### config.mk
export PLATFORM = ihp-sg13g2
export DESIGN_NAME = sseg_scan_driver
export DESIGN_NICKNAME = d
export VERILOG_FILES = /design/src/rtl/sseg_scan_driver.sv
export SDC_FILE = /design/constraint.sdc
export NUM_CORES = 1
export LEC_CHECK = 0
export ABC_AREA = 1
export BUFFER_PORTS_ARGS = -buffer_cell sg13g2_buf_2
export CAP_MARGIN = 20
export CORE_AREA = 20 20 115 164
export DETAILED_ROUTE_END_ITERATION = 10
export DIE_AREA = 0 0 135 184
export MAX_ROUTING_LAYER = Metal4
export SLEW_MARGIN = 0
export SYNTH_ARGS = -nofsm -noshare
export SYNTH_HDL_FRONTEND = slang
export SYNTH_SLANG_ARGS = --single-unit
### constraint.sdc
create_clock -name clk -period 2.6 [get_ports clk]
set_input_delay 0.13 -clock clk [delete_from_list [all_inputs] [get_ports clk]]
set_output_delay 0.13 -clock clk [all_outputs]
set_load 0.005 [all_outputs]
### src/rtl/sseg_scan_driver.sv
// Time-multiplexed 4-digit common-anode seven-segment driver.
// Inputs are latched once per frame into shadow registers; every output is registered.
module sseg_scan_driver #(
    parameter int REFRESH_DIV  = 100000,
    parameter int BLANK_CYCLES = 4
) (
    input  logic        clk,
    input  logic        rst_n,
    input  logic [15:0] value,
    input  logic [3:0]  digit_en,
    input  logic        lz_suppress,
    output logic [6:0]  segments,
    output logic [3:0]  anodes,
    output logic        frame_start
);

    localparam int TW = (REFRESH_DIV > 1) ? $clog2(REFRESH_DIV) : 1;
    localparam logic [TW-1:0] TICK_LAST  = TW'(REFRESH_DIV - 1);
    localparam logic [TW-1:0] TICK_BLANK = TW'(BLANK_CYCLES);

    logic [TW-1:0] tick_cnt;
    logic [1:0]    digit_idx;
    logic          first_load;
    logic [15:0]   sh_val;
    logic [3:0]    sh_en;
    logic          sh_lz;

    logic          tick_wrap;
    logic          load;
    logic [3:0]    upper_zero;
    logic [3:0]    nib;
    logic          dark;
    logic [6:0]    seg_nxt;
    logic [3:0]    an_nxt;

    function automatic logic [6:0] enc(input logic [3:0] n);
        case (n)
            4'h0: enc = 7'b0000001;
            4'h1: enc = 7'b1001111;
            4'h2: enc = 7'b0010010;
            4'h3: enc = 7'b0000110;
            4'h4: enc = 7'b1001100;
            4'h5: enc = 7'b0100100;
            4'h6: enc = 7'b0100000;
            4'h7: enc = 7'b0001111;
            4'h8: enc = 7'b0000000;
            4'h9: enc = 7'b0000100;
            4'hA: enc = 7'b0001000;
            4'hB: enc = 7'b1100000;
            4'hC: enc = 7'b0110001;
            4'hD: enc = 7'b1000010;
            4'hE: enc = 7'b0110000;
            default: enc = 7'b0111000;
        endcase
    endfunction

    assign tick_wrap = (tick_cnt == TICK_LAST);
    // Load on entry to digit 0 of each frame, plus once right after reset.
    assign load      = first_load | (tick_wrap & (digit_idx == 2'd3));

    // upper_zero[g]: nibbles g..3 of the shadow value are all zero.
    for (genvar g = 0; g < 4; g++) begin : g_uz
        assign upper_zero[g] = (sh_val[15:4*g] == '0);
    end

    assign nib  = sh_val[digit_idx*4 +: 4];
    assign dark = ~sh_en[digit_idx] | (sh_lz & (digit_idx != 2'd0) & upper_zero[digit_idx]);

    always_comb begin
        seg_nxt = 7'b1111111;
        an_nxt  = 4'b1111;
        if (tick_cnt >= TICK_BLANK && !dark) begin
            seg_nxt = enc(nib);
            an_nxt  = ~(4'b0001 << digit_idx);
        end
    end

    always_ff @(posedge clk) begin
        if (!rst_n) begin
            tick_cnt    <= '0;
            digit_idx   <= 2'd0;
            first_load  <= 1'b1;
            sh_val      <= 16'h0000;
            sh_en       <= 4'b0000;
            sh_lz       <= 1'b0;
            segments    <= 7'b1111111;
            anodes      <= 4'b1111;
            frame_start <= 1'b0;
        end else begin
            tick_cnt <= tick_wrap ? '0 : tick_cnt + 1'b1;
            if (tick_wrap)
                digit_idx <= digit_idx + 2'd1;
            if (load) begin
                first_load <= 1'b0;
                sh_val     <= value;
                sh_en      <= digit_en;
                sh_lz      <= lz_suppress;
            end
            segments    <= seg_nxt;
            anodes      <= an_nxt;
            frame_start <= load;
        end
    end

endmodule

### ihp-sg13g2_excerpts/config.mk
# From ihp-sg13g2/config.mk (excerpt)
# The design's config.mk overrides what is set with ?=.
export DONT_USE_CELLS += \
sg13g2_lgcp_1 \
sg13g2_sighold \
sg13g2_slgcp_1 \
sg13g2_dfrbp_2
export IO_PLACER_V ?= Metal2
export IO_PLACER_H ?= Metal3
export MIN_ROUTING_LAYER    ?= Metal2
export MAX_ROUTING_LAYER    ?= Metal5
### ihp-sg13g2_excerpts/tech.lef
# From ihp-sg13g2/lef/sg13g2_tech.lef (excerpt)
LAYER Metal2
  TYPE ROUTING ;
  DIRECTION VERTICAL ;
  PITCH 0.48 ;
  WIDTH 0.20 ;
END Metal2
LAYER Metal3
  TYPE ROUTING ;
  DIRECTION HORIZONTAL ;
  PITCH 0.42 ;
  WIDTH 0.20 ;
END Metal3
LAYER Metal4
  TYPE ROUTING ;
  DIRECTION VERTICAL ;
  PITCH 0.48 ;
  WIDTH 0.20 ;
END Metal4
LAYER Metal5
  TYPE ROUTING ;
  DIRECTION HORIZONTAL ;
  PITCH 0.42 ;
  WIDTH 0.20 ;
END Metal5
# From ihp-sg13g2/lef/sg13g2_stdcell.lef (excerpt)
SITE CoreSite
  CLASS CORE ;
  SIZE 0.48 BY 3.78 ;
END CoreSite
### ihp-sg13g2_excerpts/setRC.tcl
# From ihp-sg13g2/setRC.tcl (excerpt)
# Resistance in kohm and capacitance in pF, per um of wire. Final timing uses extracted values instead.
set_layer_rc -layer Metal2 -resistance 2.53519E-03 -capacitance 1.69121E-04
set_layer_rc -layer Metal3 -resistance 1.54329E-03 -capacitance 1.82832E-04
set_layer_rc -layer Metal4 -resistance 6.31424E-04 -capacitance 1.66454E-04
set_layer_rc -layer Metal5 -resistance 6.84051E-04 -capacitance 8.57431E-05
set_wire_rc -signal -resistance 2.07259E-03 -capacitance 1.73072E-04
set_wire_rc -clock -resistance 2.48603E-03 -capacitance 1.44812E-04
### ihp-sg13g2_excerpts/cells.lib
/* Excerpt of the cell library that the flow read, with its values unchanged. Cells: for some kinds
   of gate, the type with the most total area after synthesis of the first run. Some cells of the
   worst setup path after synthesis of the first run are included. Delay tables are given for some
   arcs of that path, cut to the rows and columns near its slews and loads. Further tables are
   examples, with their first few index points only. Other cells, attributes and tables are omitted.
   */
/* ihp-sg13g2/lib/sg13g2_stdcell_typ_1p20V_25C.lib */
library (sg13g2_stdcell_typ_1p20V_25C) {
  delay_model : table_lookup;
  capacitive_load_unit (1,pf);
  leakage_power_unit : "1pW";
  time_unit : "1ns";
  voltage_unit : "1V";
  nom_temperature : 25;
  nom_voltage : 1.2;
  operating_conditions (sg13g2_stdcell_typ_1p20V_25C) {
    process : 1;
    temperature : 25;
    voltage : 1.2;
  }
  lu_table_template (TIMING_DELAY_7x7ds1) {
    variable_1 : input_net_transition;
    variable_2 : total_output_net_capacitance;
  }
  power_lut_template (passive_POWER_7x1ds1) {
    variable_1 : input_transition_time;
  }
  cell (sg13g2_a21oi_1) {
    area : 9.072;
    cell_leakage_power : 114.477;
    pin (Y) {
      direction : "output";
      function : "!((A1*A2)+B1)";
      max_capacitance : 0.3;
    }
    pin (A1) {
      direction : "input";
      capacitance : 0.00301392;
      rise_capacitance : 0.00298592;
      fall_capacitance : 0.00304192;
    }
    pin (A2) {
      direction : "input";
      capacitance : 0.00304949;
      rise_capacitance : 0.00309582;
      fall_capacitance : 0.00300316;
    }
    pin (B1) {
      direction : "input";
      capacitance : 0.00287829;
      rise_capacitance : 0.0029488;
      fall_capacitance : 0.00280779;
    }
  }
  cell (sg13g2_dfrbpq_1) {
    area : 48.9888;
    cell_leakage_power : 510.516;
    pin (Q) {
      direction : "output";
      function : "IQ";
      max_capacitance : 0.3;
      timing () {
        related_pin : "CLK";
        timing_sense : non_unate;
        timing_type : rising_edge;
        cell_rise (TIMING_DELAY_7x7ds1) {
          index_1 ("0.0186, 0.0966");
          index_2 ("0.0234, 0.039, 0.0648");
          values ( \
            "0.221556, 0.264872, 0.336742", \
            "0.259702, 0.303134, 0.374646" \
          );
        }
      }
    }
    pin (CLK) {
      direction : "input";
      capacitance : 0.00276968;
      rise_capacitance : 0.00296935;
      fall_capacitance : 0.00253673;
      internal_power () {
        rise_power (passive_POWER_7x1ds1) {
          index_1 ("0.0186, 0.0966");
          values ( \
            "0.0110468, 0.0106605" \
          );
        }
      }
    }
    pin (D) {
      direction : "input";
      capacitance : 0.00141962;
      rise_capacitance : 0.00140953;
      fall_capacitance : 0.00142972;
    }
    pin (RESET_B) {
      direction : "input";
      capacitance : 0.00508666;
      rise_capacitance : 0.00509659;
      fall_capacitance : 0.00507838;
    }
    ff (IQ,IQN) {
      clear : "RESET_B'";
      clocked_on : "CLK";
      next_state : "D";
    }
  }
  cell (sg13g2_inv_1) {
    area : 5.4432;
    cell_leakage_power : 63.0032;
    pin (Y) {
      direction : "output";
      function : "!(A)";
      max_capacitance : 0.3;
    }
    pin (A) {
      direction : "input";
      capacitance : 0.00286745;
      rise_capacitance : 0.0029192;
      fall_capacitance : 0.00281571;
    }
  }
  cell (sg13g2_inv_8) {
    area : 18.144;
    pin (Y) {
      direction : "output";
      function : "!(A)";
      max_capacitance : 2.4;
      timing () {
        related_pin : "A";
        timing_sense : negative_unate;
        timing_type : combinational;
        cell_fall (TIMING_DELAY_7x7ds1) {
          index_1 ("0.0966, 0.174");
          index_2 ("0.001, 0.1872");
          values ( \
            "0.0310848, 0.117886", \
            "0.0387197, 0.151832" \
          );
        }
      }
    }
    pin (A) {
      direction : "input";
      capacitance : 0.0224507;
      rise_capacitance : 0.0228521;
      fall_capacitance : 0.0220493;
    }
  }
  cell (sg13g2_nand2b_2) {
    area : 14.5152;
    pin (Y) {
      direction : "output";
      function : "!(!A_N*B)";
      max_capacitance : 0.6;
      timing () {
        related_pin : "B";
        timing_sense : negative_unate;
        timing_type : combinational;
        cell_rise (TIMING_DELAY_7x7ds1) {
          index_1 ("0.0186, 0.0966");
          index_2 ("0.001, 0.0468, 0.078");
          values ( \
            "0.0202435, 0.0865096, 0.129812", \
            "0.0386663, 0.129232, 0.174052" \
          );
        }
      }
    }
    pin (A_N) {
      direction : "input";
      capacitance : 0.00219968;
      rise_capacitance : 0.00223209;
      fall_capacitance : 0.00216728;
    }
    pin (B) {
      direction : "input";
      capacitance : 0.00561566;
      rise_capacitance : 0.00570838;
      fall_capacitance : 0.00552294;
    }
  }
  cell (sg13g2_nand4_1) {
    area : 10.8864;
    pin (Y) {
      direction : "output";
      function : "!(A*B*C*D)";
      max_capacitance : 0.3;
      timing () {
        related_pin : "A";
        timing_sense : negative_unate;
        timing_type : combinational;
        cell_fall (TIMING_DELAY_7x7ds1) {
          index_1 ("0.0186, 0.0966, 0.174, 0.3294");
          index_2 ("0.001, 0.0234, 0.039");
          values ( \
            "0.0571422, 0.23621, 0.358715", \
            "0.0832838, 0.269501, 0.392465", \
            "0.101703, 0.302745, 0.426483", \
            "0.128065, 0.362824, 0.492718" \
          );
        }
      }
    }
    pin (A) {
      direction : "input";
      capacitance : 0.00287103;
      rise_capacitance : 0.00290247;
      fall_capacitance : 0.00283958;
    }
    pin (B) {
      direction : "input";
      capacitance : 0.00301034;
      rise_capacitance : 0.00310698;
      fall_capacitance : 0.00291369;
    }
    pin (C) {
      direction : "input";
      capacitance : 0.00302907;
      rise_capacitance : 0.00313842;
      fall_capacitance : 0.00291972;
    }
    pin (D) {
      direction : "input";
      capacitance : 0.00299934;
      rise_capacitance : 0.00312127;
      fall_capacitance : 0.00287742;
    }
  }
  cell (sg13g2_nor2_1) {
    area : 7.2576;
    cell_leakage_power : 82.9235;
    pin (Y) {
      direction : "output";
      function : "!(A+B)";
      max_capacitance : 0.3;
    }
    pin (A) {
      direction : "input";
      capacitance : 0.00304068;
      rise_capacitance : 0.00301218;
      fall_capacitance : 0.00306918;
    }
    pin (B) {
      direction : "input";
      capacitance : 0.00291906;
      rise_capacitance : 0.00299277;
      fall_capacitance : 0.00284534;
    }
  }
  cell (sg13g2_nor2b_2) {
    area : 12.7008;
    pin (Y) {
      direction : "output";
      function : "!(A+!B_N)";
      max_capacitance : 0.6;
      timing () {
        related_pin : "B_N";
        timing_sense : positive_unate;
        timing_type : combinational;
        cell_rise (TIMING_DELAY_7x7ds1) {
          index_1 ("0.0186, 0.0966, 0.174");
          index_2 ("0.001, 0.0468");
          values ( \
            "0.0785573, 0.213982", \
            "0.116584, 0.252127", \
            "0.14183, 0.278166" \
          );
        }
      }
    }
    pin (A) {
      direction : "input";
      capacitance : 0.00567165;
      rise_capacitance : 0.00582798;
      fall_capacitance : 0.00551533;
    }
    pin (B_N) {
      direction : "input";
      capacitance : 0.00268047;
      rise_capacitance : 0.00272502;
      fall_capacitance : 0.00263592;
    }
  }
  cell (sg13g2_o21ai_1) {
    area : 9.072;
    cell_leakage_power : 126.64;
    pin (Y) {
      direction : "output";
      function : "!((A1+A2)*B1)";
      max_capacitance : 0.3;
    }
    pin (A1) {
      direction : "input";
      capacitance : 0.00337155;
      rise_capacitance : 0.00346418;
      fall_capacitance : 0.00327892;
    }
    pin (A2) {
      direction : "input";
      capacitance : 0.0033406;
      rise_capacitance : 0.00352754;
      fall_capacitance : 0.00315366;
    }
    pin (B1) {
      direction : "input";
      capacitance : 0.00320963;
      rise_capacitance : 0.00329962;
      fall_capacitance : 0.00311964;
    }
  }
}
# Use of the excerpt's cells after synthesis of the first run
[synth_cells_by_type]
columns = ["lib_cell", "n", "total_area_um2"]
rows = [
  ["dfrbpq_1", 53, 2596.4],
  ["nor2_1", 38, 275.8],
  ["o21ai_1", 29, 263.1],
  ["inv_1", 48, 261.3],
  ["a21oi_1", 26, 235.9],
  ["nand4_1", 4, 43.5],
  ["inv_8", 1, 18.1],
  ["nand2b_2", 1, 14.5],
  ["nor2b_2", 1, 12.7],
  ["other types (16)", 91, 838.0],
  ["all cells", 292, 4559.3],
]

# Slew, load and delay along the worst setup path after synthesis of the first run
# Ideal clock, no wire load.
[synth_launch]
path_type = "flip-flop to flip-flop"
launch_clock_arrival_ns = 0.0000
[synth_path_arcs]
columns = ["lib_cell", "arc", "edge_in_out", "input_transition_ns", "fanout", "load_pF", "cell_delay_ns"]
rows = [
  ["dfrbpq_1", "CLK->Q", "rise->rise", 0.0000, 3, 0.0288, 0.2275],
  ["inv_8", "A->Y", "rise->fall", 0.1248, 2, 0.0089, 0.0380],
  ["nor3_2", "A->Y", "fall->rise", 0.0261, 4, 0.0118, 0.1207],
  ["nand4_1", "A->Y", "rise->fall", 0.1134, 3, 0.0111, 0.1724],
  ["nor3_2", "C->Y", "fall->rise", 0.1648, 5, 0.0143, 0.1484],
  ["nand4_1", "A->Y", "rise->fall", 0.1429, 3, 0.0111, 0.1819],
  ["nor3_2", "C->Y", "fall->rise", 0.1690, 4, 0.0151, 0.1534],
  ["nand2_2", "A->Y", "rise->fall", 0.1480, 2, 0.0078, 0.0768],
  ["nand2b_2", "B->Y", "fall->rise", 0.0570, 1, 0.0027, 0.0323],
  ["nor2b_2", "B_N->Y", "rise->rise", 0.0252, 1, 0.0014, 0.0830],
]
[synth_capture]
arrival_ns = 1.2343
required_ns = 2.4808
path_slack_ns = 1.2465

==> metrics.md, run 1 <==
| Metric | Value |
|---|---|
| Outcome | finished clean |
| Sequential fraction of the synthesis area | between 50 and 60% |
| Share of Yosys cell area claimed by the top area cell type | 56.95% |
| Die width | roughly 140 um |
| Setup_tns | 0 ps |
| Post-Route WL | about 8000 um |
| Htree depth | 3 |
| Largest area contributor in the netlist | dfrbpq_1 |
| Fin nets | between 400 and 500 |
| First-pass GRT wire length | 12740 um |
| PD cells | slightly above 300 nW/um2 |
| Dpl cell area | around 5300 um2 |
| N_diodes | 0 |
| Crit path max fanout | 8 |
| Port bufs | 34 |
| Worst r2r dst | sh_val[14]$_SDFFE_PN0P_ |
| DIE HEIGHT | ~180 um |
| Fill cells | between 800 and 900 |
| Root Buffer | buf_8 |
| Pleak | roughly 500 nW |
| Comb pwr share | 4.9% |
| Crit path kind | flip-flop to flip-flop |
| Vias in the first global route | 2039 |
| Wl on Metal2 | approximately 4700 um |
| R2R setup slack | around 950 ps |
| Metal3 wire length | approximately 2900 um |
| Syn Inst Count | slightly below 300 |
| Synth Flop Type | dfrbpq_1 |
| Synthesized area | around 4600 um2 |
| Post-Route Skew | ~2.7 ps |
| Cell variety after synth | 25 |
| Pins over their fanout limit | 0 |
| Total chip power | around 1.7 mW |
| Syn Area/Cell | ~16 um2 |
| Reg clk slew, reported paths | 30 ps |
| Tapcells | 0 |
| DRC viols | 0 |
| Top delay family on crit path | buffers and inverters |
| Max layer used | Metal4 |
| Post-CTS Setup Bufs | 0 |
| Reg2Reg Depth | 12 |
| Fmax | 605.7 MHz |
| Max-slew violations | 0 |
| Largest net degree at the start of global routing | 9 |
| Clk buf depth | 2 |
| Relative slew slack | between 80% and 90% |
| Tot GR Track Use | 6.586% |
| Starting Density | roughly a third |
| CTS buffer count | 9 |
| CP max-delay cell | dfrbpq_1 |
| Wire length per cell | about 20 um |
| Final ANT Viol Nets | 0 |
| Critical Path Max Stage Delay | about 250 ps |
| CP endpoint kind | flip-flop |
| Hold Vio Cnt, Final | 0 |
| DR WL Metal4 | a little under 400 um |
| Startpoint types | flip-flop |
| Critical R2R Launch | tick_cnt[2]$_SDFF_PP0_ |
| Int Power | roughly 1.4 mW |
| Core area | roughly 13000 um2 |
| Total of max-cap violations | 0 |
| WP data required | about 2700 ps |
| Worst hold path type | primary input to flip-flop |
| Area grow syn2layout | 20.21% |
| Routability Congestion | just under 0.6 |
| Row cnt | 37 |
| Share of cells above drive strength 1 | between 10% and 20% |
| Worst-Margin Slew | 354.9 ps |
| First DRT Iteration DRCs | roughly 150 |
| Hold path cells | 3 |
| Non-filler cells, final | a little under 400 |
| Worst EP arrival | 1700 ps |
| Hold Path End | sh_lz$_SDFFE_PN0P_ |
| WP buf/inv | 5 |
| Sw frac | around 16% |
| Hold Startpoint | lz_suppress |
| Hpwl dp | about 6400 um |
| Fin crit period | ~1700 ps |
| DR pass1 iterations | 4 |
| Peak supply drop | 2.144 mV |
| Ranking of synthesized cells by area | dfrbpq_1 (57%), nor2_1 (6.0%), o21ai_1 (5.8%) |
| Worst-Skew Late Latency | roughly 180 ps |
| TritonCTS clock tree | done |
| Core Util, Final | roughly 41% |
| Total grt overflow | 0 |
| Die area | approximately 25000 um2 |
| Placed Cells | 379 |
| RSZ-0062 raised after global routing | false |
| Reg power frac | 67.8% |
| Initial antenna violation count | 0 |
| Final setup vio count | 0 |
| Hold Buf Count CTS | 0 |
| Vias | 2087 |
| CTS resizes | 0 |
| Period utilisation layout | a little under two thirds |
| NetSw | roughly 0.26 mW |
| Critical-path cell list | inv_8 -> nor3_2 -> nand2_1 -> inv_1 -> and2_1 -> nand2_1 -> nand2_1 -> buf_1 -> buf_1 -> buf_1 -> o21ai_1 -> a21oi_1 |
| Clock Power Share | between 20% and 30% |
| Design area | between 5000 and 6000 um2 |
| Synth warn | 1 |
| Clock sinks | 53 |
| # IOs | 35 |
| Via density | ~5.3 |
| Synth Register Bits | between 50 and 60 |
stage by stage:
stage               hold slack (ps)  setup WS [ps]
detailed placement            271.1          976.5
CTS                           101.0          955.1
finish                        116.7          949.0
floorplan                     228.9           1247
global placement              269.1           1040
global route                  104.3          782.5
how the worst max path moves through the flow:
stage                                start                 endpoint  slack (ps)  cells past startpoint
CTS                 tick_cnt[2]$_SDFF_PP0_  sh_val[14]$_SDFFE_PN0P_         960                     12
global placement    tick_cnt[2]$_SDFF_PP0_    sh_en[0]$_SDFFE_PN0P_        1040                     12
finish              tick_cnt[2]$_SDFF_PP0_  sh_val[14]$_SDFFE_PN0P_         950                     12
floorplan           tick_cnt[2]$_SDFF_PP0_  tick_cnt[16]$_SDFF_PP0_        1250                      9
detailed placement  tick_cnt[2]$_SDFF_PP0_  sh_val[14]$_SDFFE_PN0P_         980                     12
global route        tick_cnt[0]$_SDFF_PP0_  sh_val[10]$_SDFFE_PN0P_         780                     12
cell families after synthesis:
logic type / Yosys count / synth area share, %
AND/OR/NAND/NOR: 115 / 21.81
flip-flops: 53 / 56.95
AO/OA/AOI/OAI: 65 / 13.52
buffers and inverters: 58 / 7.561
other: 1 / 0.1592
final cells by class:
type | count | area (um2) | area share, %
repair buffers | 44 | 381.0 | 6.951
clock inverters | 3 | 16.33 | 0.2979
tie cells | 53 | 384.7 | 7.018
clock buffers | 9 | 212.3 | 3.873
inverters | 49 | 279.4 | 5.098
flip-flops and latches | 53 | 2596 | 47.37
multi-input cells | 180 | 1611 | 29.39
placed cells by master, fill, tap and decap left out, types with 3 or more instances in the layout:
cell type,n
buf_8,9
inv_1,51
nand2_1,25
a22oi_1,7
nor4_1,3
tiehi,53
a21oi_1,26
and2_1,3
nor2_1,38
o21ai_1,29
buf_2,34
nand4_1,4
nor2b_1,3
nand3b_1,3
nor3_2,3
nand2b_1,3
nand3_1,5
dfrbpq_1,53
buf_1,10
nor3_1,19
flip-flops by register name (all words and copies together) (netlist names):
name and flops:
sh_en 4, sh_lz 1, anodes 4, frame_start 1
first_load 1, tick_cnt 17, segments 7, sh_val 16
digit_idx 2
layer usage:
metal / track usage (%) / vias to the layer above
Metal5: - / -
Metal4: 0.1128 / 0
Metal3: 5.925 / 54
Metal2: 13.91 / 894
Metal1: - / 1139
power groups by stage:
stage	Combinational, mW	Clock, mW	Sequential, mW
3_5_place_dp	0.0795	0	1.13
6_report	0.0808	0.452	1.12
4_1_cts	0.0796	0.466	1.12
5_1_grt	0.0926	0.501	1.12
2_1_floorplan	0.0537	0	1.13
3_3_place_gp	0.0779	0	1.13
synth_stat cells, types with 2 or more instances:
master    number
o21ai_1       29
nand4_1        4
nor4_1         3
and3_1         2
nor3_1        19
nor2b_1        3
nand2_2        2
nand3_1        5
buf_1          9
nand2b_1       3
a22oi_1        7
dfrbpq_1      53
nand3b_1       3
and2_1         3
nor3_2         3
a221oi_1       2
nand2_1       25
nor2_1        38
a21oi_1       26
inv_1         48
worst register-to-register path, stage delays in order (launching register included):
cell      delay, ps
dfrbpq_1        250
inv_8            40
nor3_2          140
nand2_1          70
inv_1            70
and2_1          140
nand2_1          60
nand2_1         110
buf_1           180
buf_1           150
buf_1           170
o21ai_1          90
a21oi_1          70
No activity file was read; power rests on OpenSTA's default activity.
==> run 2: changes to the inputs <==
==> constraint.sdc (replaced) <==
create_clock -name clk -period 1.41 [get_ports clk]
set_input_delay 0.0705 -clock clk [delete_from_list [all_inputs] [get_ports clk]]
set_output_delay 0.0705 -clock clk [all_outputs]
set_load 0.005 [all_outputs]
==> run 2 against run 1 <==
  * Power rose by 85%
  * Via count increased by 0.38%
  * Count of clock-buffer cells in the layout is the same
  * Worst setup slack worse by 860 ps
  * Worst hold slack worse by 62 ps
  * Critical path depth is 3 lower
  * Sequential power increased by 85%
  * Flip-flop and latch count unchanged
  * Combinational power is 98% higher
  * Cell area grew 3.9%
  * Critical path type unchanged
==> metrics.md, run 2 (synthesis results as in run 1) <==
| Metric | Value |
|---|---|
| R2R setup slack | 90 ps (-860 ps) |
| Pleak | 488.7 nW (-2.5%) |
| Largest net degree at the start of global routing | 9 (unchanged) |
| Comb pwr share | 5.2% (+0.3 points) |
| Top reg by flops | tick_cnt |
| Vias | 2095 (+0.38%) |
| Worst-Skew Late Latency | 180 ps (about the same) |
| Period utilisation layout | 93.83% (+30 points) |
| Int Power | 2.584 mW (+85%) |
| Routability Congestion | 0.5882 (-0.14%) |
| Final ANT Viol Nets | 0 (unchanged) |
| Fill cells | 845 (+0.96%) |
| Pins over their fanout limit | 0 (unchanged) |
| CTS buffer count | 9 (unchanged) |
| Crit path max fanout | 4 (-4) |
| Htree depth | 3 (unchanged) |
| N_diodes | 0 (unchanged) |
| Hold Startpoint | value[0] |
| Setup_tns | 0 ps (unchanged) |
| Via density | 5.110 (-4.3%) |
| Metal2 usage | 13.69% (-0.23 points) |
| Reg2Reg Depth | 9 (-3) |
| Sw frac | 15.49% (-0.097 points) |
| First DRT Iteration DRCs | 112 (-27%) |
| Hold path cells | 3 (unchanged) |
| First-pass GRT wire length | 12890 um (+1.1%) |
| Critical R2R Launch | tick_cnt[2]$_SDFF_PP0_ |
| Max-slew violations | 0 (unchanged) |
| Seq. cell area | 2602 um2 (+0.21%) |
| Fin nets | 432 (+4.6%) |
| DR pass1 iterations | 4 (unchanged) |
| Busiest grt layer | Metal2 |
| # IOs | 35 (unchanged) |
| Fmax | 755.9 MHz (+25%) |
| Reg power frac | 67.6% (-0.2 points) |
| Crit path kind | flip-flop to flip-flop |
| Placed Cells | 396 (+4.5%) |
| Core Util, Final | 43.05% (+1.6 points) |
| Share of cells above drive strength 1 | 16.34% (+3.3 points) |
| Worst EP arrival | 1380 ps (-320 ps) |
| PD cells | 537.1 nW/um2 (+78%) |
| GRT Metal4 Usage | 0.2256% (+0.11 points) |
| Dpl ws | 68.56 ps (-908.0 ps) |
| Worst hold path type | primary input to flip-flop |
| Root Buffer | buf_8 |
| Row cnt | 37 (unchanged) |
| Design area | 5694 um2 (+3.9%) |
| Vias in the first global route | 2099 (+2.9%) |
| Hpwl dp | 6593 um (+2.6%) |
| Outcome | finished clean |
| Starting Density | 34.48% (unchanged) |
| Most frequent cells in the layout | tiehi (53), dfrbpq_1 (50), inv_1 (49), buf_2 (36), nor2_1 (34) |
| NetSw | 0.4737 mW (+84%) |
| Final setup vio count | 0 (unchanged) |
| RSZ-0062 raised after global routing | true |
| Non-filler cells, final | 410 (+4.9%) |
| Post-Route WL | 8112 um (+1.7%) |
| WP data required | 1470 ps (-1180 ps) |
| Peak supply drop | 8.377 mV (+290%) |
| Commonest non-fill, non-tap cell in the layout | tiehi |
| Area grow syn2layout | 24.87% |
| Worst-Margin Slew | 213.2 ps (-141.7 ps) |
| Dpl cell area | 5412 um2 (+3.0%) |
| Tot GR Track Use | 6.666% (+0.080 points) |
| Area of the multi-input gates | 1633 um2 (+1.4%) |
| DIE HEIGHT | 184 um (unchanged) |
| Fin crit period | 1323 ps (-328.0 ps) |
| Total grt overflow | 0 (unchanged) |
| Max reg flops | 17 (unchanged) |
| Reg clk slew, reported paths | 30 ps (about the same) |
| TritonCTS clock tree | done |
| Die area | 24840 um2 (unchanged) |
| Hold Buf Count CTS | 0 (unchanged) |
| Total chip power | 3.058 mW (+85%) |
| Clk buf depth | 2 (unchanged) |
| Final WS setup | 86.99 ps (-862.0 ps) |
| Total of max-cap violations | 0 (unchanged) |
| Relative slew slack | 91.50% (+5.7 points) |
| Worst r2r dst | tick_cnt[16]$_SDFF_PP0_ |
| Wire length per cell | 19.79 um (-3.0%) |
| DRC viols | 0 (unchanged) |
| Startpoint types | flip-flop |
| Clock sinks | 53 (unchanged) |
| Initial antenna violation count | 0 (unchanged) |
| Die width | 135 um (unchanged) |
| Hold Path End | sh_val[0]$_SDFFE_PN0P_ |
| Metal3 GRT Util | 6.216% (+0.29 points) |
| Fin Hold WS | 54.68 ps (-62.02 ps) |
| Post-Route Skew | 2.896 ps (+0.2167 ps) |
| Core area | 13230 um2 (unchanged) |
| Hold Vio Cnt, Final | 0 (unchanged) |
| Clock Power Share | 27.2% (about the same) |
| Port bufs | 34 (unchanged) |
| Top flop regs | tick_cnt: 17 flops, sh_val: 16 flops, segments: 7 flops |
| Tapcells | 0 (unchanged) |
| CP endpoint kind | flip-flop |
-- run 2: per-layer routing --
metal	wire length, um	vias to the layer above
Metal1	-	1182
Metal2	4934	888
Metal3	2975	25
Metal4	201	0
Metal5	0	-
-- run 2: how the worst max path moves through the flow --
stage / start / endpoint / slack [ps] / depth (start not counted)
2_1_floorplan: tick_cnt[2]$_SDFF_PP0_ / tick_cnt[16]$_SDFF_PP0_ / 60 / 9
3_3_place_gp: tick_cnt[10]$_SDFF_PP0_ / sh_val[13]$_SDFFE_PN0P_ / 120 / 10
3_5_place_dp: digit_idx[1]$_SDFFE_PN0P_ / segments[3]$_SDFF_PN1_ / 70 / 10
4_1_cts: tick_cnt[2]$_SDFF_PP0_ / tick_cnt[16]$_SDFF_PP0_ / 50 / 9
5_1_grt: tick_cnt[2]$_SDFF_PP0_ / tick_cnt[16]$_SDFF_PP0_ / -40 / 9
6_report: tick_cnt[2]$_SDFF_PP0_ / tick_cnt[16]$_SDFF_PP0_ / 90 / 9
-- run 2: final cells by class --
class | count | area share, %
Multi-Input combinational cell | 180 | 28.68
Tie cell | 53 | 6.756
Clock buffer | 9 | 3.728
Timing Repair Buffer | 63 | 9.879
Inverter | 49 | 4.971
Sequential cell | 53 | 45.70
Clock inverter | 3 | 0.2868
-- run 2: power by group through the flow --
| stage | Clock [mW] | Combinational [mW] | Sequential, mW |
|---|---|---|---|
| 2_1_floorplan | 0 | 0.0990 | 2.07 |
| 4_1_cts | 0.861 | 0.159 | 2.07 |
| 3_5_place_dp | 0 | 0.158 | 2.08 |
| 3_3_place_gp | 0 | 0.153 | 2.08 |
| 6_report | 0.831 | 0.160 | 2.07 |
| 5_1_grt | 0.911 | 0.186 | 2.07 |
-- run 2: timing repair --
item                                   4_1_cts  5_1_grt
gates resized for setup                      0       13
setup endpoints to repair                    0       28
setup buffers                                0        2
endpoints found under the hold margin        0        0
-- run 2: critical path: stages, from the launching register on --
cell	delay, ps
dfrbpq_2	220
inv_8	30
nor3_2	110
nand4_1	160
nor3_2	110
nand4_1	170
nor3_2	190
nand2_2	80
nand2b_2	30
nor2b_2	90
==> run 3: changes to the inputs <==
--- a/config.mk
+++ b/config.mk
@@ -5,12 +5,11 @@
 export SDC_FILE = /design/constraint.sdc
 export NUM_CORES = 1
 export LEC_CHECK = 0
-export ABC_AREA = 1
 export BUFFER_PORTS_ARGS = -buffer_cell sg13g2_buf_2
 export CAP_MARGIN = 20
-export CORE_AREA = 20 20 115 164
+export CORE_AREA = 20 20 117 167
 export DETAILED_ROUTE_END_ITERATION = 10
-export DIE_AREA = 0 0 135 184
+export DIE_AREA = 0 0 137 187
 export MAX_ROUTING_LAYER = Metal4
 export SLEW_MARGIN = 0
 export SYNTH_ARGS = -nofsm -noshare
==> constraint.sdc (replaced) <==
create_clock -name clk -period 1.17 [get_ports clk]
set_input_delay 0.0585 -clock clk [delete_from_list [all_inputs] [get_ports clk]]
set_output_delay 0.0585 -clock clk [all_outputs]
set_load 0.005 [all_outputs]
==> run 3 against run 2 <==
  * The run now ends with setup timing unresolved
  * Routed wire length is 2.9% higher
  * Clock skew increased by 1.1 ps
  * Worst hold slack got worse by 8.4 ps
  * Cell area grew 12%
  * Power is 22% higher
  * Register-to-register slack lost 140 ps
  * Cell count grew 2.9%
  * Synthesized cell count shrank 10%
  * Flip-flop and latch count unchanged
  * Global-route usage decreased by 0.25 points
  * Worst setup slack worse by 140 ps
  * Critical endpoint is now sh_lz$_SDFFE_PN0P_
  * Largest cell class unchanged
==> metrics.md, run 3 <==
| Metric | Value |
|---|---|
| Outcome | finished, violations left |
| Failing checks | setup timing |
| Initial antenna violation count | 0 (unchanged) |
| Top-count cell post-synth | dfrbpq_1 |
| Hold Startpoint | digit_en[1] |
| N_diodes | 0 (unchanged) |
| Reg power frac | 66.6% (-1.0 points) |
| Reg2Reg Depth | 7 (-2) |
| Max reg flops | 17 (unchanged) |
| Hold Buf Count CTS | 0 (unchanged) |
| Clk buf depth | 2 (unchanged) |
| Synth warn | 1 (unchanged) |
| Wire length per cell | 19.78 um (about the same) |
| Vias | 2199 (+5.0%) |
| Worst-Margin Slew | 222.8 ps (+9.662 ps) |
| Die width | 137 um (+1.5%) |
| Top reg by flops | tick_cnt |
| Final WS setup | -48.63 ps (-135.6 ps) |
| Root Buffer | buf_8 |
| Starting Density | 34.20% (-0.28 points) |
| Core Util, Final | 45.92% (+2.9 points) |
| First DRT Iteration DRCs | 63 (-44%) |
| Hold Vio Cnt, Final | 0 (unchanged) |
| Most used cell, CP | o21ai_1 |
| PD cells | 586.6 nW/um2 (+9.2%) |
| Port bufs | 34 (unchanged) |
| Final setup vio count | 35 (+35) |
| Largest area contributor in the netlist | dfrbpq_1 |
| Tot GR Track Use | 6.418% (-0.25 points) |
| DR pass1 iterations | 4 (unchanged) |
| R2R setup slack | -50 ps (-140 ps) |
| DIE HEIGHT | 187 um (+1.6%) |
| Critical R2R Launch | tick_cnt[3]$_SDFF_PP0_ |
| Final ANT Viol Nets | 0 (unchanged) |
| Total of max-cap violations | 0 (unchanged) |
| Total chip power | 3.732 mW (+22%) |
| Syn Area/Cell | 18.09 um2 (+16%) |
| Crit path max fanout | 8 (+4) |
| Critical Path Max Stage Delay | 190 ps (-30 ps) |
| NetSw | 0.5749 mW (+21%) |
| Critical-path cell list | and4_1 -> nand4_1 -> o21ai_1 -> buf_2 -> buf_8 -> nand3_1 -> o21ai_1 |
| Fin nets | 444 (+2.8%) |
| Area grow syn2layout | 34.26% |
| Crit path kind | flip-flop to flip-flop |
| Cell variety after synth | 29 (+16%) |
| Die area | 25620 um2 (+3.1%) |
| WP data required | 1220 ps (-250 ps) |
| Syn Inst Count | 262 (-10%) |
| Startpoint types | flip-flop |
| Int Power | 3.157 mW (+22%) |
| Commonest non-fill, non-tap cell in the layout | tiehi |
| Worst EP arrival | 1270 ps (-110 ps) |
| Max-slew violations | 0 (unchanged) |
| Pins over their fanout limit | 0 (unchanged) |
| Htree depth | 3 (unchanged) |
| Peak supply drop | 9.116 mV (+8.8%) |
| Fin crit period | 1219 ps (-104.4 ps) |
| RSZ-0062 raised after global routing | true |
| Comb pwr share | 6.6% (+1.4 points) |
| Worst-Skew Late Latency | 180 ps (about the same) |
| Most frequent cells in the layout | tiehi (53), buf_1 (48), dfrbpq_1 (47), buf_2 (47) |
| First-pass GRT wire length | 13100 um (+1.6%) |
| Hpwl dp | 6387 um (-3.1%) |
| CTS buffer count | 9 (unchanged) |
| Placed Cells | 390 (-1.5%) |
| Routability Congestion | 0.6296 (+7.0%) |
| Synth Flop Type | dfrbpq_1 |
| CP endpoint kind | flip-flop |
| DRC viols | 0 (unchanged) |
| Dpl ws | -78.80 ps (-147.4 ps) |
| Tapcells | 0 (unchanged) |
| CP max-delay cell | dfrbpq_1 |
| Clock Power Share | 26.8% (-0.4 points) |
| Share of Yosys cell area claimed by the top area cell type | 54.79% (-2.2 points) |
| Post-Route WL | 8347 um (+2.9%) |
| Share of cells above drive strength 1 | 23.46% (+7.1 points) |
| Period utilisation layout | 104.2% (+10 points) |
| Worst hold path type | primary input to flip-flop |
| Synth Register Bits | 53 (unchanged) |
| Top flop regs | tick_cnt: 17 flops, sh_val: 16 flops, segments: 7 flops |
| Post-Route Skew | 4.030 ps (+1.134 ps) |
| Largest net degree at the start of global routing | 9 (unchanged) |
| Row cnt | 38 (+2.7%) |
| Sequential fraction of the synthesis area | 54.79% (-2.2 points) |
| Non-filler cells, final | 422 (+2.9%) |
| Sw frac | 15.40% (-0.085 points) |
| Synthesized area | 4739 um2 (+3.9%) |
| Core area | 13860 um2 (+4.8%) |
| Hold path cells | 3 (unchanged) |
| Clock sinks | 53 (unchanged) |
| # IOs | 35 (unchanged) |
| Fmax | 820.6 MHz (+8.6%) |
| TritonCTS clock tree | done |
| Worst r2r dst | sh_lz$_SDFFE_PN0P_ |
| Via density | 5.211 (+2.0%) |
| Total grt overflow | 0 (unchanged) |
| Reg clk slew, reported paths | 30 ps (about the same) |
| Pleak | 496.3 nW (+1.6%) |
| Hold Path End | sh_en[1]$_SDFFE_PN0P_ |
| Ranking of synthesized cells by area | dfrbpq_1 (55%), nand3_1 (6.7%), nand2_1 (5.5%) |
| Relative slew slack | 91.11% (-0.39 points) |
| Vias in the first global route | 2184 (+4.0%) |
| Fill cells | 855 (+1.2%) |
| Most frequent cells after synthesis | dfrbpq_1 (53), nand2_1 (36), nand3_1 (35) |
-- run 3: cell families (layout without fill, tap and decap cells) --
group | after synthesis | count (layout) | synth area share, %
flip-flops | 53 | 53 | 54.79
AO/OA/AOI/OAI | 33 | 33 | 6.430
other | 1 | 53 | 0.1531
multiplexers | 7 | 7 | 4.786
buffers and inverters | 23 | 131 | 5.054
XOR/XNOR | 18 | 18 | 5.513
AND/OR/NAND/NOR | 127 | 127 | 23.28
-- run 3: worst max-delay path by stage --
stage	startpoint	end	slack, ps	cells after the start
final	tick_cnt[3]$_SDFF_PP0_	sh_lz$_SDFFE_PN0P_	-50	7
after global routing	tick_cnt[2]$_SDFF_PP0_	sh_val[0]$_SDFFE_PN0P_	-150	7
after CTS	tick_cnt[11]$_SDFF_PP0_	sh_val[8]$_SDFFE_PN0P_	-20	7
after detailed placement	tick_cnt[11]$_SDFF_PP0_	sh_val[12]$_SDFFE_PN0P_	-80	7
after global placement	tick_cnt[11]$_SDFF_PP0_	sh_lz$_SDFFE_PN0P_	-70	7
after floorplan	tick_cnt[2]$_SDFF_PP0_	sh_en[0]$_SDFFE_PN0P_	2	7
-- run 3: critical path: cells and delay by family (launching register included) --
kind	cells	cell delay, ps
AOI/OAI and AO/OA	2	230
and+or+nand+nor	3	420
DFF	1	190
buffers and inverters	2	260
-- run 3: layout make-up --
class	instances	area [um2]	area share [%]
Inverter	9	48.99	0.7699
Multi-Input combinational cell	185	1992	31.31
Sequential cell	53	2607	40.98
Clock inverter	3	16.33	0.2566
Clock buffer	9	212.3	3.336
Timing Repair Buffer	110	1101	17.31
Tie cell	53	384.7	6.045
-- run 3: layer usage --
metal | vias to the layer above | wire [um] | share of wire [%] | track usage [%]
Metal1 | 1224 | - | - | -
Metal2 | 917 | 4837 | 58 | 12.74
Metal3 | 58 | 3231 | 39 | 6.486
Metal4 | 0 | 278 | 3.3 | 0
Metal5 | - | 0 | 0 | -
-- run 3: stage by stage --
stage / area, um2 / hold WS [ps] / TNS (ps)
detailed placement: 5743 / 225.2 / -731.9
floorplan: 5117 / 157.2 / 0
CTS: 6075 / 28.59 / -73.76
finish: 6363 / 46.23 / -582.6
global placement: 5743 / 223.1 / -766.1
global route: 6363 / 40.63 / -3985
-- run 3: repair_timing --
| action | CTS | global route |
|---|---|---|
| resized for setup | 5 | 40 |
| cloned | 0 | 0 |
| pin swaps | 12 | 42 |
| setup endpoints to repair | 25 | 47 |
| endpoints found under the hold margin | 0 | 0 |
| setup buffers | 9 | 12 |
-- run 3: power by group through the flow --
stage                     clock, mW  sequential [mW]  combinational [mW]
after global placement            0             2.50               0.199
after CTS                      1.03             2.48               0.210
after detailed placement          0             2.50               0.203
after floorplan                   0             2.50               0.134
final                         0.999             2.48               0.248
after global routing           1.09             2.49               0.276
